File: config.mk
export PLATFORM = asap7
export DESIGN_NAME = mem_access_ctrl
export DESIGN_NICKNAME = d
export VERILOG_FILES = /design/src/rtl/mem_access_ctrl.sv
export SDC_FILE = /design/constraint.sdc
export NUM_CORES = 1
export LEC_CHECK = 0
export CAP_MARGIN = 20
export CORE_MARGIN = 1
export CORE_UTILIZATION = 57
export CORNER = TC
export DETAILED_ROUTE_END_ITERATION = 7
export DONT_BUFFER_PORTS = 1
export PLACE_DENSITY = 0.83
export SLEW_MARGIN = 20
export SYNTH_ARGS = -nofsm -noshare
export SYNTH_HDL_FRONTEND = slang
export SYNTH_SLANG_ARGS = --single-unit
File: constraint.sdc
# times in ps, capacitances in fF
create_clock -name clk -period 290 [get_ports clk]
set_clock_uncertainty 20 [all_clocks]
set_input_delay 29 -clock clk [delete_from_list [all_inputs] [get_ports clk]]
set_output_delay 29 -clock clk [all_outputs]
set_load 2 [all_outputs]
File: src/rtl/mem_access_ctrl.sv
// rtl/mem_access_ctrl.sv - CPU-side MOV/MOC initiator for the byte-addressed data RAM
module mem_access_ctrl #(
  parameter int ADDR_W  = 9,
  parameter int TIMEOUT = 15
) (
  input  logic              clk,
  input  logic              rst_n,
  input  logic              start,
  input  logic [5:0]        op3,
  input  logic [ADDR_W-1:0] addr,
  input  logic [31:0]       wdata,
  input  logic [31:0]       wdata2,
  output logic [31:0]       rdata,
  output logic [31:0]       rdata2,
  output logic              busy,
  output logic              done,
  output logic [1:0]        err,
  output logic              mem_mov,
  output logic              mem_rw,
  output logic [ADDR_W-1:0] mem_addr,
  output logic [31:0]       mem_din,
  output logic [5:0]        mem_op,
  input  logic [31:0]       mem_dout,
  input  logic              mem_moc
);

  typedef enum logic [2:0] {S_IDLE, S_REQ, S_REL, S_DONE, S_ERR} state_t;

  localparam logic [7:0] TMO_LAST = 8'(TIMEOUT - 1);

  function automatic logic f_valid(input logic [5:0] code);
    case (code)
      6'b000000, 6'b000001, 6'b000010, 6'b000011,
      6'b000100, 6'b000101, 6'b000110, 6'b000111,
      6'b001001, 6'b001010: f_valid = 1'b1;
      default:              f_valid = 1'b0;
    endcase
  endfunction

  // 0 byte, 1 half, 2 word, 3 double
  function automatic logic [1:0] f_size(input logic [5:0] code);
    case (code)
      6'b000001, 6'b000101, 6'b001001: f_size = 2'd0;
      6'b000010, 6'b000110, 6'b001010: f_size = 2'd1;
      6'b000011, 6'b000111:            f_size = 2'd3;
      default:                         f_size = 2'd2;
    endcase
  endfunction

  function automatic logic [5:0] f_rop(input logic [5:0] code);
    case (code)
      6'b000001, 6'b001001: f_rop = 6'b000001;
      6'b000010, 6'b001010: f_rop = 6'b000010;
      6'b000100, 6'b000111: f_rop = 6'b000100;
      6'b000101:            f_rop = 6'b000101;
      6'b000110:            f_rop = 6'b000110;
      default:              f_rop = 6'b001000;
    endcase
  endfunction

  state_t            state_q, state_d;
  logic [5:0]        op_q, op_d;
  logic [ADDR_W-1:0] addr_q, addr_d;
  logic [31:0]       wdata_q, wdata_d, wdata2_q, wdata2_d;
  logic [31:0]       rdata_q, rdata_d, rdata2_q, rdata2_d;
  logic              beat_q, beat_d;
  logic              armed_q, armed_d;
  logic [1:0]        err_q, err_d;
  logic [7:0]        cnt_q, cnt_d;
  logic              misaligned, is_load, is_dbl, tmo;
  logic [31:0]       ext;

  assign is_load = ~op_q[2];
  assign is_dbl  = (f_size(op_q) == 2'd3);
  assign tmo     = (cnt_q == TMO_LAST);

  always_comb begin
    case (f_size(op3))
      2'd0:    misaligned = 1'b0;
      2'd1:    misaligned = addr[0];
      2'd2:    misaligned = |addr[1:0];
      default: misaligned = |addr[2:0];
    endcase
  end

  always_comb begin
    case (op_q)
      6'b000001: ext = {24'b0, mem_dout[7:0]};
      6'b000010: ext = {16'b0, mem_dout[15:0]};
      6'b001001: ext = {{24{mem_dout[7]}}, mem_dout[7:0]};
      6'b001010: ext = {{16{mem_dout[15]}}, mem_dout[15:0]};
      default:   ext = mem_dout;
    endcase
  end

  always_comb begin
    state_d  = state_q;
    op_d     = op_q;
    addr_d   = addr_q;
    wdata_d  = wdata_q;
    wdata2_d = wdata2_q;
    rdata_d  = rdata_q;
    rdata2_d = rdata2_q;
    beat_d   = beat_q;
    err_d    = err_q;
    cnt_d    = cnt_q + 8'd1;
    armed_d  = ~mem_moc;
    case (state_q)
      S_IDLE: begin
        cnt_d = 8'd0;
        if (start) begin
          op_d     = op3;
          addr_d   = addr;
          wdata_d  = wdata;
          wdata2_d = wdata2;
          beat_d   = 1'b0;
          err_d    = 2'b00;
          if (!f_valid(op3)) begin
            err_d   = 2'b11;
            state_d = S_ERR;
          end else if (misaligned) begin
            err_d   = 2'b01;
            state_d = S_ERR;
          end else begin
            state_d = S_REQ;
          end
        end
      end
      S_REQ: begin
        // a MOC left high from an earlier access only counts once it has been seen low
        armed_d = armed_q | ~mem_moc;
        if (mem_moc && armed_q) begin
          if (is_load) begin
            if (is_dbl && beat_q) rdata2_d = mem_dout;
            else                  rdata_d  = ext;
          end
          cnt_d   = 8'd0;
          state_d = S_REL;
        end else if (tmo) begin
          err_d   = 2'b10;
          state_d = S_ERR;
        end
      end
      S_REL: begin
        if (!mem_moc) begin
          cnt_d = 8'd0;
          if (is_dbl && !beat_q) begin
            beat_d  = 1'b1;
            state_d = S_REQ;
          end else begin
            state_d = S_DONE;
          end
        end else if (tmo) begin
          err_d   = 2'b10;
          state_d = S_ERR;
        end
      end
      default: begin
        cnt_d   = 8'd0;
        state_d = S_IDLE;
      end
    endcase
  end

  always_ff @(posedge clk or negedge rst_n) begin
    if (!rst_n) begin
      state_q  <= S_IDLE;
      op_q     <= '0;
      addr_q   <= '0;
      wdata_q  <= '0;
      wdata2_q <= '0;
      rdata_q  <= '0;
      rdata2_q <= '0;
      beat_q   <= 1'b0;
      armed_q  <= 1'b0;
      err_q    <= 2'b00;
      cnt_q    <= 8'd0;
    end else begin
      state_q  <= state_d;
      op_q     <= op_d;
      addr_q   <= addr_d;
      wdata_q  <= wdata_d;
      wdata2_q <= wdata2_d;
      rdata_q  <= rdata_d;
      rdata2_q <= rdata2_d;
      beat_q   <= beat_d;
      armed_q  <= armed_d;
      err_q    <= err_d;
      cnt_q    <= cnt_d;
    end
  end

  // RAM-side outputs are held at zero while idle so reset leaves every output low
  assign busy     = (state_q != S_IDLE);
  assign done     = (state_q == S_DONE) || (state_q == S_ERR);
  assign err      = (state_q == S_ERR) ? err_q : 2'b00;
  assign rdata    = rdata_q;
  assign rdata2   = rdata2_q;
  assign mem_mov  = (state_q == S_REQ);
  assign mem_rw   = busy & is_load;
  assign mem_op   = busy ? f_rop(op_q) : 6'b000000;
  assign mem_addr = busy ? (beat_q ? addr_q + ADDR_W'(4) : addr_q) : '0;
  assign mem_din  = busy ? (beat_q ? wdata2_q : wdata_q) : 32'b0;

endmodule
==> impl_results.md, run 1 <==
- Share of cells above drive strength 1: 53.7%
- Slowest stage cell, crit path: DFFASRHQNx1
- Commonest non-fill, non-tap cell in the layout: BUFx2
- Final HPWL DP: 1780 um
- WHS: -20.4 ps
- H-tree Lvls: 4
- Placed cells: 1054
- Worst slew pin tran: 176 ps
- Mean post-synth cell area: 0.144 um2
- Routed wire length: 5160 um
- Ant diodes: 0
- Rel. slew slack: 45.0%
- Drt wl/cell: 3.09 um
- Area share of the leading cell type in the synthesized netlist: 52.2%
- Die area: 262 um2
- Largest net degree at the start of global routing: 159
- Final core occ: 95.8%
- Worst EP required: 241 ps
- Post-Syn Area: 115 um2
- LEAKAGE: 175 nW
- Fin nets: 1668
- Die width: 16.2 um
- Leading area contributor after synthesis: DFFASRHQNx1
- Row cnt: 52
- Later-pin clock latency in the skew report: 86 ps
- Fill count: 349
- MaxCap Viol Count: 0
- Area Growth Syn to Fin: 65.8%
- WP data arrival: 314 ps
- Setup crit end: mem_addr[8]
- Startpoint types: register
- Setup-failing EPs final: 201
- Routed Antenna Nets: 0
- Synthesized flop and latch total: 158
- Final Hold Viols: 38
- First-pass GRT wire length: 4990 um
- Most frequent cells in the layout: BUFx2 (508), DFFASRHQNx1 (158), TIEHIx1 (158)
- Non-filler instance count after layout: 1670
- CTS root buf: BUFx4
- Slew Limit Fails: 0
- Main synth FF type: DFFASRHQNx1
- Kind of critical path: register to output port
- CP cell instances: OR4x1 -> OR3x1 -> OR2x2 -> XOR2x2 -> AND2x4
- Peak VDD IR: 7870 uV
- Core footprint: 199 um2
- CP Launch Point: addr_q[4]
- DR vias/cell: 7.75
- Gr usage total: 15.1%
- Clk pin slew, worst setup/hold paths: 19 ps
- Asr flop ratio synth: 100%
- Top post-synthesis cells by area: DFFASRHQNx1 (52%), AO21x1 (9.2%), NOR2x1 (6.3%)
- Starting Density: 57.7%
- Die Ht: 16.2 um
- Power Dens Cells: 20000 mW/mm2
- RSZ-0062 raised after global routing: yes
- Port Buf Inserts: 0
- GRT overflow: 0
- DRT iter0 DRCs: 363
- Clk buf depth: 2
- Gate Count Post-Synth: 794
- Fmax: 2.76 GHz
- Crit. End Element: output port
- CTS tree: built
- R2R depth: 10
- Synth Warn #: 1
- CP max FO: 2
- Final setup margin: -72.6 ps
- Worst R2R Setup Slack: -44 ps
- Seq/Total Area, Yosys: 52.2%
- TritonCTS Sinks: 158
- Ports: 232
- GP Congestion: 0.585
- Via total after detailed routing: 12900
- CP peak stage delay: 64 ps
- DRC: 0
- Worst R2R End: rdata[17]
- Vias in the first global route: 9035
- Hold Path Class: input pin to register
- Violated checks: hold timing, setup timing
- RR Startpoint: beat_q
- Fin crit share: 125%
- Tmin final: 363 ps
- Cts bufs inserted: 17
- Drt pass-1 iters: 6
- Outcome: complete, but fails checks
- Library cells used by synthesis: 34
==> stage by stage <==
| stage | setup TNS [ps] | total power [mW] | hold WS, ps | area [um2] | setup WS [ps] |
|---|---|---|---|---|---|
| after CTS | -2072 | 3.30 | -58.4 | 159 | -70.4 |
| after floorplan | -46.6 | 2.15 | -12.2 | 122 | -2.24 |
| final | -6208 | 3.80 | -20.4 | 190 | -72.6 |
| after detailed placement | -573 | 2.34 | -8.17 | 126 | -12.9 |
| after global placement | -159 | 2.32 | -6.71 | 126 | -4.74 |
| after global routing | -6796 | 3.83 | -24.5 | 190 | -78.4 |
==> per-layer routing <==
layer	vias up	track usage (%)	routed length (um)	part of all wire, %
M1	3941	-	-	-
M2	6547	31.8	1230	24
M3	2069	32.4	2680	52
M4	385	5.27	867	17
M5	4	4.55	384	7.4
M6	0	0	1	0.019
M7	-	0	0	0
==> power by group <==
group          internal [mW]  switching (mW)  leakage [nW]
clock                  0.283           0.301          6.97
combinational           1.01            1.03           139
sequential             0.948           0.232          28.7
==> registers in the layout, summed over array words and instances, names as in the netlist <==
register,count
wdata2_q,32
rdata,32
state_q,3
armed_q,1
addr_q,9
cnt_q,8
wdata_q,32
op_q,6
err_q,2
rdata2,32
beat_q,1
==> how the worst min path moves through the flow <==
stage / start / to / slack, ps / cells past startpoint
after global routing: wdata2[19] / wdata2_q[19] / -24 / 4
after global placement: rst_n / addr_q[8] / -7 / 0
after floorplan: rst_n / addr_q[0] / -12 / 0
after detailed placement: rst_n / addr_q[6] / -8 / 0
after CTS: wdata2[1] / wdata2_q[1] / -58 / 2
final: wdata2[19] / wdata2_q[19] / -20 / 4
==> kinds of logic after synthesis <==
group	share of synthesized area [%]
buffers and inverters	8.85
AO/OA/AOI/OAI	18.6
XOR/XNOR	0.699
AND/OR/NAND/NOR	19.5
flip-flops	52.2
other	0.0763
==> Yosys cell counts (2+ instances only) <==
cell / n
NOR2x1: 83
OR2x2: 8
INVx1: 121
AOI21x1: 2
BUFx2: 39
XNOR2x2: 2
XOR2x2: 3
OA211x2: 34
NAND2x1: 70
AND3x1: 55
OA21x2: 17
OR3x1: 8
AO32x1: 4
AND5x2: 2
AO21x1: 120
OAI21x1: 6
BUFx12f: 4
DFFASRHQNx1: 158
AND4x1: 2
AND2x2: 11
BUFx3: 8
AOI22x1: 24
OR4x1: 2
==> worst max-delay path, delay by kind of cell, from the launching register on <==
| kind | cells | cell delay, ps |
|---|---|---|
| flip-flops | 1 | 64 |
| AND/OR/NAND/NOR | 4 | 129 |
| XOR/XNOR | 1 | 34 |
==> area by class of cell <==
cell class | count | area [um2] | area share, %
clock buffers | 19 | 3.62 | 1.90
clock inverters | 13 | 1.75 | 0.920
flip-flops and latches | 158 | 59.9 | 31.5
multi-input cells | 462 | 50.5 | 26.6
tie cells | 160 | 7.00 | 3.68
well taps | 104 | 3.03 | 1.59
inverters | 121 | 5.57 | 2.93
repair buffers | 633 | 58.8 | 30.9
==> timing repair <==
item | 4_1_cts | 5_1_grt
setup endpoints to repair | 130 | 178
hold buffers | 228 | 279
setup buffers | 20 | 23
hold endpoints to repair | 316 | 141
cloned | 24 | 17
pin swaps | 29 | 88
No activity file was read; power rests on OpenSTA's default activity.
==> inputs of run 2 (changes only) <==
CELL_PAD_IN_SITES_DETAIL_PLACEMENT = 1   (was default)
CELL_PAD_IN_SITES_GLOBAL_PLACEMENT = 2   (was default)
CORE_UTILIZATION = 37   (was 57)
==> impl_results.md, run 2 (same netlist as run 1, synthesis figures left out) <==
- Drt pass-1 iters: 4 (was 6)
- Placement Cell Area: 126 um2 (about the same)
- First-pass GRT wire length: 4840 um (was 4990 um)
- H-tree Lvls: 4 (unchanged)
- TritonCTS Sinks: 158 (unchanged)
- Via total after detailed routing: 11600 (was 12900)
- Dpl ws: 5.26 ps (was -12.9 ps)
- Routed M4 length: 523 um (was 867 um)
- GP Congestion: 0.566 (was 0.585)
- M3 wire len: 2580 um (was 2680 um)
- Critical path's top delay family: simple AND/OR/NAND/NOR gates (unchanged)
- Slew Limit Fails: 0 (unchanged)
- Port Buf Inserts: 0 (unchanged)
- CTS tree: built (unchanged)
- Worst Path Buf+Inv: 0 (unchanged)
- Vias in the first global route: 8907 (was 9035)
- Row cnt: 64 (was 52)
- Worst EP required: 241 ps (about the same)
- CP cell instances: OR4x1 -> OR3x1 -> OR2x2 -> XOR2x2 -> AND2x4 (unchanged)
- GRT overflow: 0 (unchanged)
- Routed wire length: 4740 um (was 5160 um)
- CP max FO: 2 (unchanged)
- Ant diodes: 0 (unchanged)
- Share of cells above drive strength 1: 52.7% (was 53.7%)
- Non-filler instance count after layout: 1696 (was 1670)
- RSZ-0062 raised after global routing: yes (unchanged)
- Drt wl/cell: 2.79 um (was 3.09 um)
- WP data arrival: 323 ps (was 314 ps)
- Kind of critical path: register to output port (unchanged)
- Rel. slew slack: 46.9% (was 45.0%)
- Die area: 384 um2 (was 262 um2)
- DRT iter0 DRCs: 265 (was 363)
- Largest net degree at the start of global routing: 159 (unchanged)
- Fmax: 2.69 GHz (was 2.76 GHz)
- Placed cells: 1073 (was 1054)
- Commonest non-fill, non-tap cell in the layout: BUFx2 (unchanged)
- Final setup margin: -82.0 ps (was -72.6 ps)
- MaxCap Viol Count: 0 (unchanged)
- Fill count: 2294 (was 349)
- Area Growth Syn to Fin: 64.0% (was 65.8%)
- Outcome: complete, but fails checks (unchanged)
- Crit. path cell count: 5 (unchanged)
- Peak VDD IR: 8300 uV (was 7870 uV)
- Startpoint types: register (unchanged)
- Clk buf depth: 2 (unchanged)
- Fin nets: 1670 (was 1668)
- CTS root buf: BUFx4 (unchanged)
- Cts bufs inserted: 17 (unchanged)
- Die width: 19.6 um (was 16.2 um)
- Worst slew pin tran: 170 ps (was 176 ps)
- WHS: -18.6 ps (was -20.4 ps)
- Fin crit share: 128% (was 125%)
- Die Ht: 19.6 um (was 16.2 um)
- Crit. End Element: output port (unchanged)
- Later-pin clock latency in the skew report: 87 ps (was 86 ps)
- Gr usage total: 9.95% (was 15.1%)
- LEAKAGE: 162 nW (was 175 nW)
- Ports: 232 (unchanged)
- CP peak stage delay: 69 ps (was 64 ps)
- Final Hold Viols: 37 (was 38)
- Final HPWL DP: 1990 um (was 1780 um)
- Slowest stage cell, crit path: DFFASRHQNx1 (unchanged)
- Starting Density: 37.8% (was 57.7%)
- Tot Pwr: 3.92 mW (was 3.80 mW)
- Post-route cell area: 188 um2 (was 190 um2)
- Setup-failing EPs final: 194 (was 201)
- Worst Hold Path Cells: 4 (unchanged)
- Violated checks: hold timing, setup timing (unchanged)
- Clk pin slew, worst setup/hold paths: 22 ps (was 19 ps)
- Core footprint: 303 um2 (was 199 um2)
- Hold Path Class: input pin to register (unchanged)
- DR vias/cell: 6.85 (was 7.75)
- Wl on M2: 1420 um (was 1230 um)
- DRC: 0 (unchanged)
- Tmin final: 372 ps (was 363 ps)
- Most frequent cells in the layout: BUFx2 (512), DFFASRHQNx1 (158), TIEHIx1 (158) (was BUFx2 (508), DFFASRHQNx1 (158), TIEHIx1 (158))
- Routed Antenna Nets: 0 (unchanged)
- R2R depth: 10 (unchanged)
- Power Dens Cells: 20800 mW/mm2 (was 20000 mW/mm2)
-- run 2: changes by cell type in the layout (fill, tap and decap cells not counted), moves of 7 or more --
| cell | delta |
|---|---|
| BUFx12f | -9 |
| BUFx6f | +9 |
| NAND2x1 | +24 |
| NAND2x2 | -24 |
| NOR2x1 | -7 |
| NOR2x2 | +7 |
-- run 2: final cells by class --
class | instances | area [um2] | share of cell area, %
sequential | 158 | 59.9 | 31.8
tap | 128 | 3.73 | 1.98
timing repair buffer | 634 | 57.1 | 30.4
clock buffer | 21 | 3.97 | 2.11
multi-input combinational | 462 | 49.7 | 26.4
clock inverter | 11 | 1.02 | 0.542
inverter | 121 | 5.55 | 2.95
timing repair inverter | 1 | 0.117 | 0.0620
tie | 160 | 7.00 | 3.72
-- run 2: worst min-delay path, cell delays in order --
cell and delay, ps:
BUFx2 15, BUFx2 18, BUFx2 19, AO21x1 20
-- run 2: repair_timing --
item | CTS | global route
gates cloned | 12 | 26
setup endpoints to repair | 51 | 200
pin swaps | 50 | 29
endpoints found under the hold margin | 316 | 175
setup buffers | 18 | 28
hold buffers | 228 | 284
-- run 2: routing by layer --
| metal | up-vias | GRT usage [%] | part of all wire [%] |
|---|---|---|---|
| M6 | 0 | 0 | 0 |
| M3 | 1048 | 20.8 | 54 |
| M1 | 3945 | - | - |
| M4 | 185 | 4.03 | 11 |
| M7 | - | 0 | 0 |
| M2 | 6447 | 21.0 | 30 |
| M5 | 0 | 2.80 | 4.6 |
-- run 2: path summary, 6_finish.rpt --
kind	startpoint	endpoint	slack [ps]
max	addr_q[3]	mem_addr[8]	-82
min reg2reg	rdata[19]	rdata[19]	37
max in group asynchronous	rst_n	addr_q[2]	108
max reg2reg	state_q[2]	addr_q[8]	-47
min in group asynchronous	rst_n	rdata2[22]	19
min	wdata2[21]	wdata2_q[21]	-19
-- run 2: where the power goes --
group | internal, mW | total, mW | leakage [nW] | switching [mW]
clock network | 0.298 | 0.580 | 7.04 | 0.281
logic | 1.14 | 2.18 | 126 | 1.04
registers | 0.948 | 1.15 | 28.7 | 0.205
-- run 2: stage by stage --
step                TNS, ps  utilization [%]
floorplan             -46.6                -
global placement          0             41.5
detailed placement        0             41.5
CTS                   -3367             50.8
global route          -7395             62.0
finish                -6376             62.0
==> inputs of run 3 (changes only) <==
CORE_UTILIZATION = 41   (was 37)
PLACE_DENSITY = 0.86   (was 0.83)
clock period = 390 ps   (was 290 ps; I/O delays follow)
==> impl_results.md, run 3 (same netlist as run 1, synthesis figures left out) <==
- Worst slew pin tran: 215 ps (was 170 ps)
- Most frequent cells in the layout: BUFx2 (479), DFFASRHQNx1 (158), TIEHIx1 (158) (was BUFx2 (512), DFFASRHQNx1 (158), TIEHIx1 (158))
- Fin crit share: 99.5%
- CTS tree: built (unchanged)
- Gr usage total: 10.2% (was 9.95%)
- Startpoint types: register (unchanged)
- Later-pin clock latency in the skew report: 85 ps (was 87 ps)
- Final Hold Viols: 0 (was 37)
- Peak VDD IR: 5880 uV (was 8300 uV)
- WP data arrival: 329 ps (was 323 ps)
- Port Buf Inserts: 0 (unchanged)
- H-tree Lvls: 4 (unchanged)
- Area Growth Syn to Fin: 42.7% (was 64.0%)
- MaxCap Viol Count: 0 (unchanged)
- Drt pass-1 iters: 4 (unchanged)
- GP Congestion: 0.551 (was 0.566)
- Routed wire length: 3750 um (was 4740 um)
- Setup-failing EPs final: 0 (was 194)
- Routed Antenna Nets: 0 (unchanged)
- Ports: 232 (unchanged)
- First-pass GRT wire length: 4500 um (was 4840 um)
- Post-route cell area: 164 um2 (was 188 um2)
- DRT iter0 DRCs: 269 (was 265)
- Slew Limit Fails: 0 (unchanged)
- Vias in the first global route: 8395 (was 8907)
- Kind of critical path: register to output port (unchanged)
- Row cnt: 61 (was 64)
- Crit. End Element: output port (unchanged)
- Power Dens Cells: 15200 mW/mm2 (was 20800 mW/mm2)
- Commonest non-fill, non-tap cell in the layout: BUFx2 (unchanged)
- Core footprint: 275 um2 (was 303 um2)
- DR vias/cell: 6.64 (was 6.85)
- RSZ-0062 raised after global routing: yes (unchanged)
- DRC: 0 (unchanged)
- TritonCTS Sinks: 158 (unchanged)
- LEAKAGE: 124 nW (was 162 nW)
- Die area: 351 um2 (was 384 um2)
- Placement Cell Area: 122 um2 (was 126 um2)
- Setup Total Neg Slack: 0 ps (was -6376 ps)
- Cts bufs inserted: 17 (unchanged)
- Via total after detailed routing: 10300 (was 11600)
- Worst EP required: 331 ps (was 241 ps)
- Tot Pwr: 2.48 mW (was 3.92 mW)
- Drt wl/cell: 2.41 um (was 2.79 um)
- GRT overflow: 0 (unchanged)
- Largest net degree at the start of global routing: 120 (was 159)
- Clk buf depth: 2 (unchanged)
- Hold Path Class: input pin to register (unchanged)
- CP max FO: 4 (was 2)
- Final HPWL DP: 1870 um (was 1990 um)
- CTS root buf: BUFx4 (unchanged)
- Share of cells above drive strength 1: 43.1% (was 52.7%)
- Fin nets: 1539 (was 1670)
- Die width: 18.7 um (was 19.6 um)
- Fmax: 2.58 GHz
- Die Ht: 18.7 um (was 19.6 um)
- Outcome: completed (was complete, but fails checks)
- Clk pin slew, worst setup/hold paths: 19 ps (was 22 ps)
- Ant diodes: 0 (unchanged)
- Starting Density: 41.7% (was 37.8%)
- Rel. slew slack: 33.0% (was 46.9%)
- Tmin final: 388 ps
==> run 3: through the flow <==
step,hold slack (ps),setup WS [ps],utilization (%),std cells
4_1_cts,-59.4,0.0457,52.3,1295
2_1_floorplan,-2.16,79.0,-,952
6_report,3.00,2.04,59.6,1558
5_1_grt,-2.89,-7.73,59.6,1558
3_3_place_gp,4.20,69.2,44.6,1043
3_5_place_dp,3.71,66.4,44.6,1043
==> run 3: layout make-up <==
cell class              count  area (um2)
clock inverters             9       0.744
clock buffers              22        3.97
well taps                 122        3.56
flip-flops and latches    158        59.9
multi-input cells         460        44.6
fillers                  2141         111
repair buffers            506        38.5
inverters                 121        5.31
tie cells                 160        7.00
==> run 3: critical path: stages (launching register included) <==
cell	delay [ps]
DFFASRHQNx1	67
OR4x1	55
OR3x1	40
OR2x2	28
XOR2x2	34
AND2x4	20
==> run 3: layer usage <==
metal	vias to the layer above	routed length, um	track usage, %
M2	5682	1220	22.3
M7	-	0	0
M5	2	144	3.31
M3	830	1960	20.3
M1	3677	-	-
M6	0	0	0
M4	156	426	4.59
==> run 3: report_power, final <==
part	leakage [nW]	switching [mW]	internal [mW]
logic	88.5	0.639	0.599
registers	28.7	0.133	0.706
clock network	6.63	0.190	0.215
total	124	0.962	1.52
==> run 3: repair_timing <==
| action | in CTS | in global routing |
|---|---|---|
| setup buffers | 3 | 1 |
| endpoints found under the setup margin | 22 | 22 |
| pin swaps | 1 | 4 |
| hold buffers | 218 | 260 |
| hold endpoints to repair | 316 | 118 |
==> run 3: final timing paths <==
check | start | endpoint | slack [ps] | cells after the start
max in group asynchronous | rst_n | rdata[29] | 224 | 7
min in group asynchronous | rst_n | wdata2_q[3] | 17 | 6
worst max register to register | state_q[1] | addr_q[4] | 27 | 8
worst min register to register | rdata[16] | rdata[16] | 36 | 1
worst min-delay path | wdata[0] | wdata_q[0] | 3 | 5
worst max-delay path | addr_q[3] | mem_addr[8] | 2 | 5
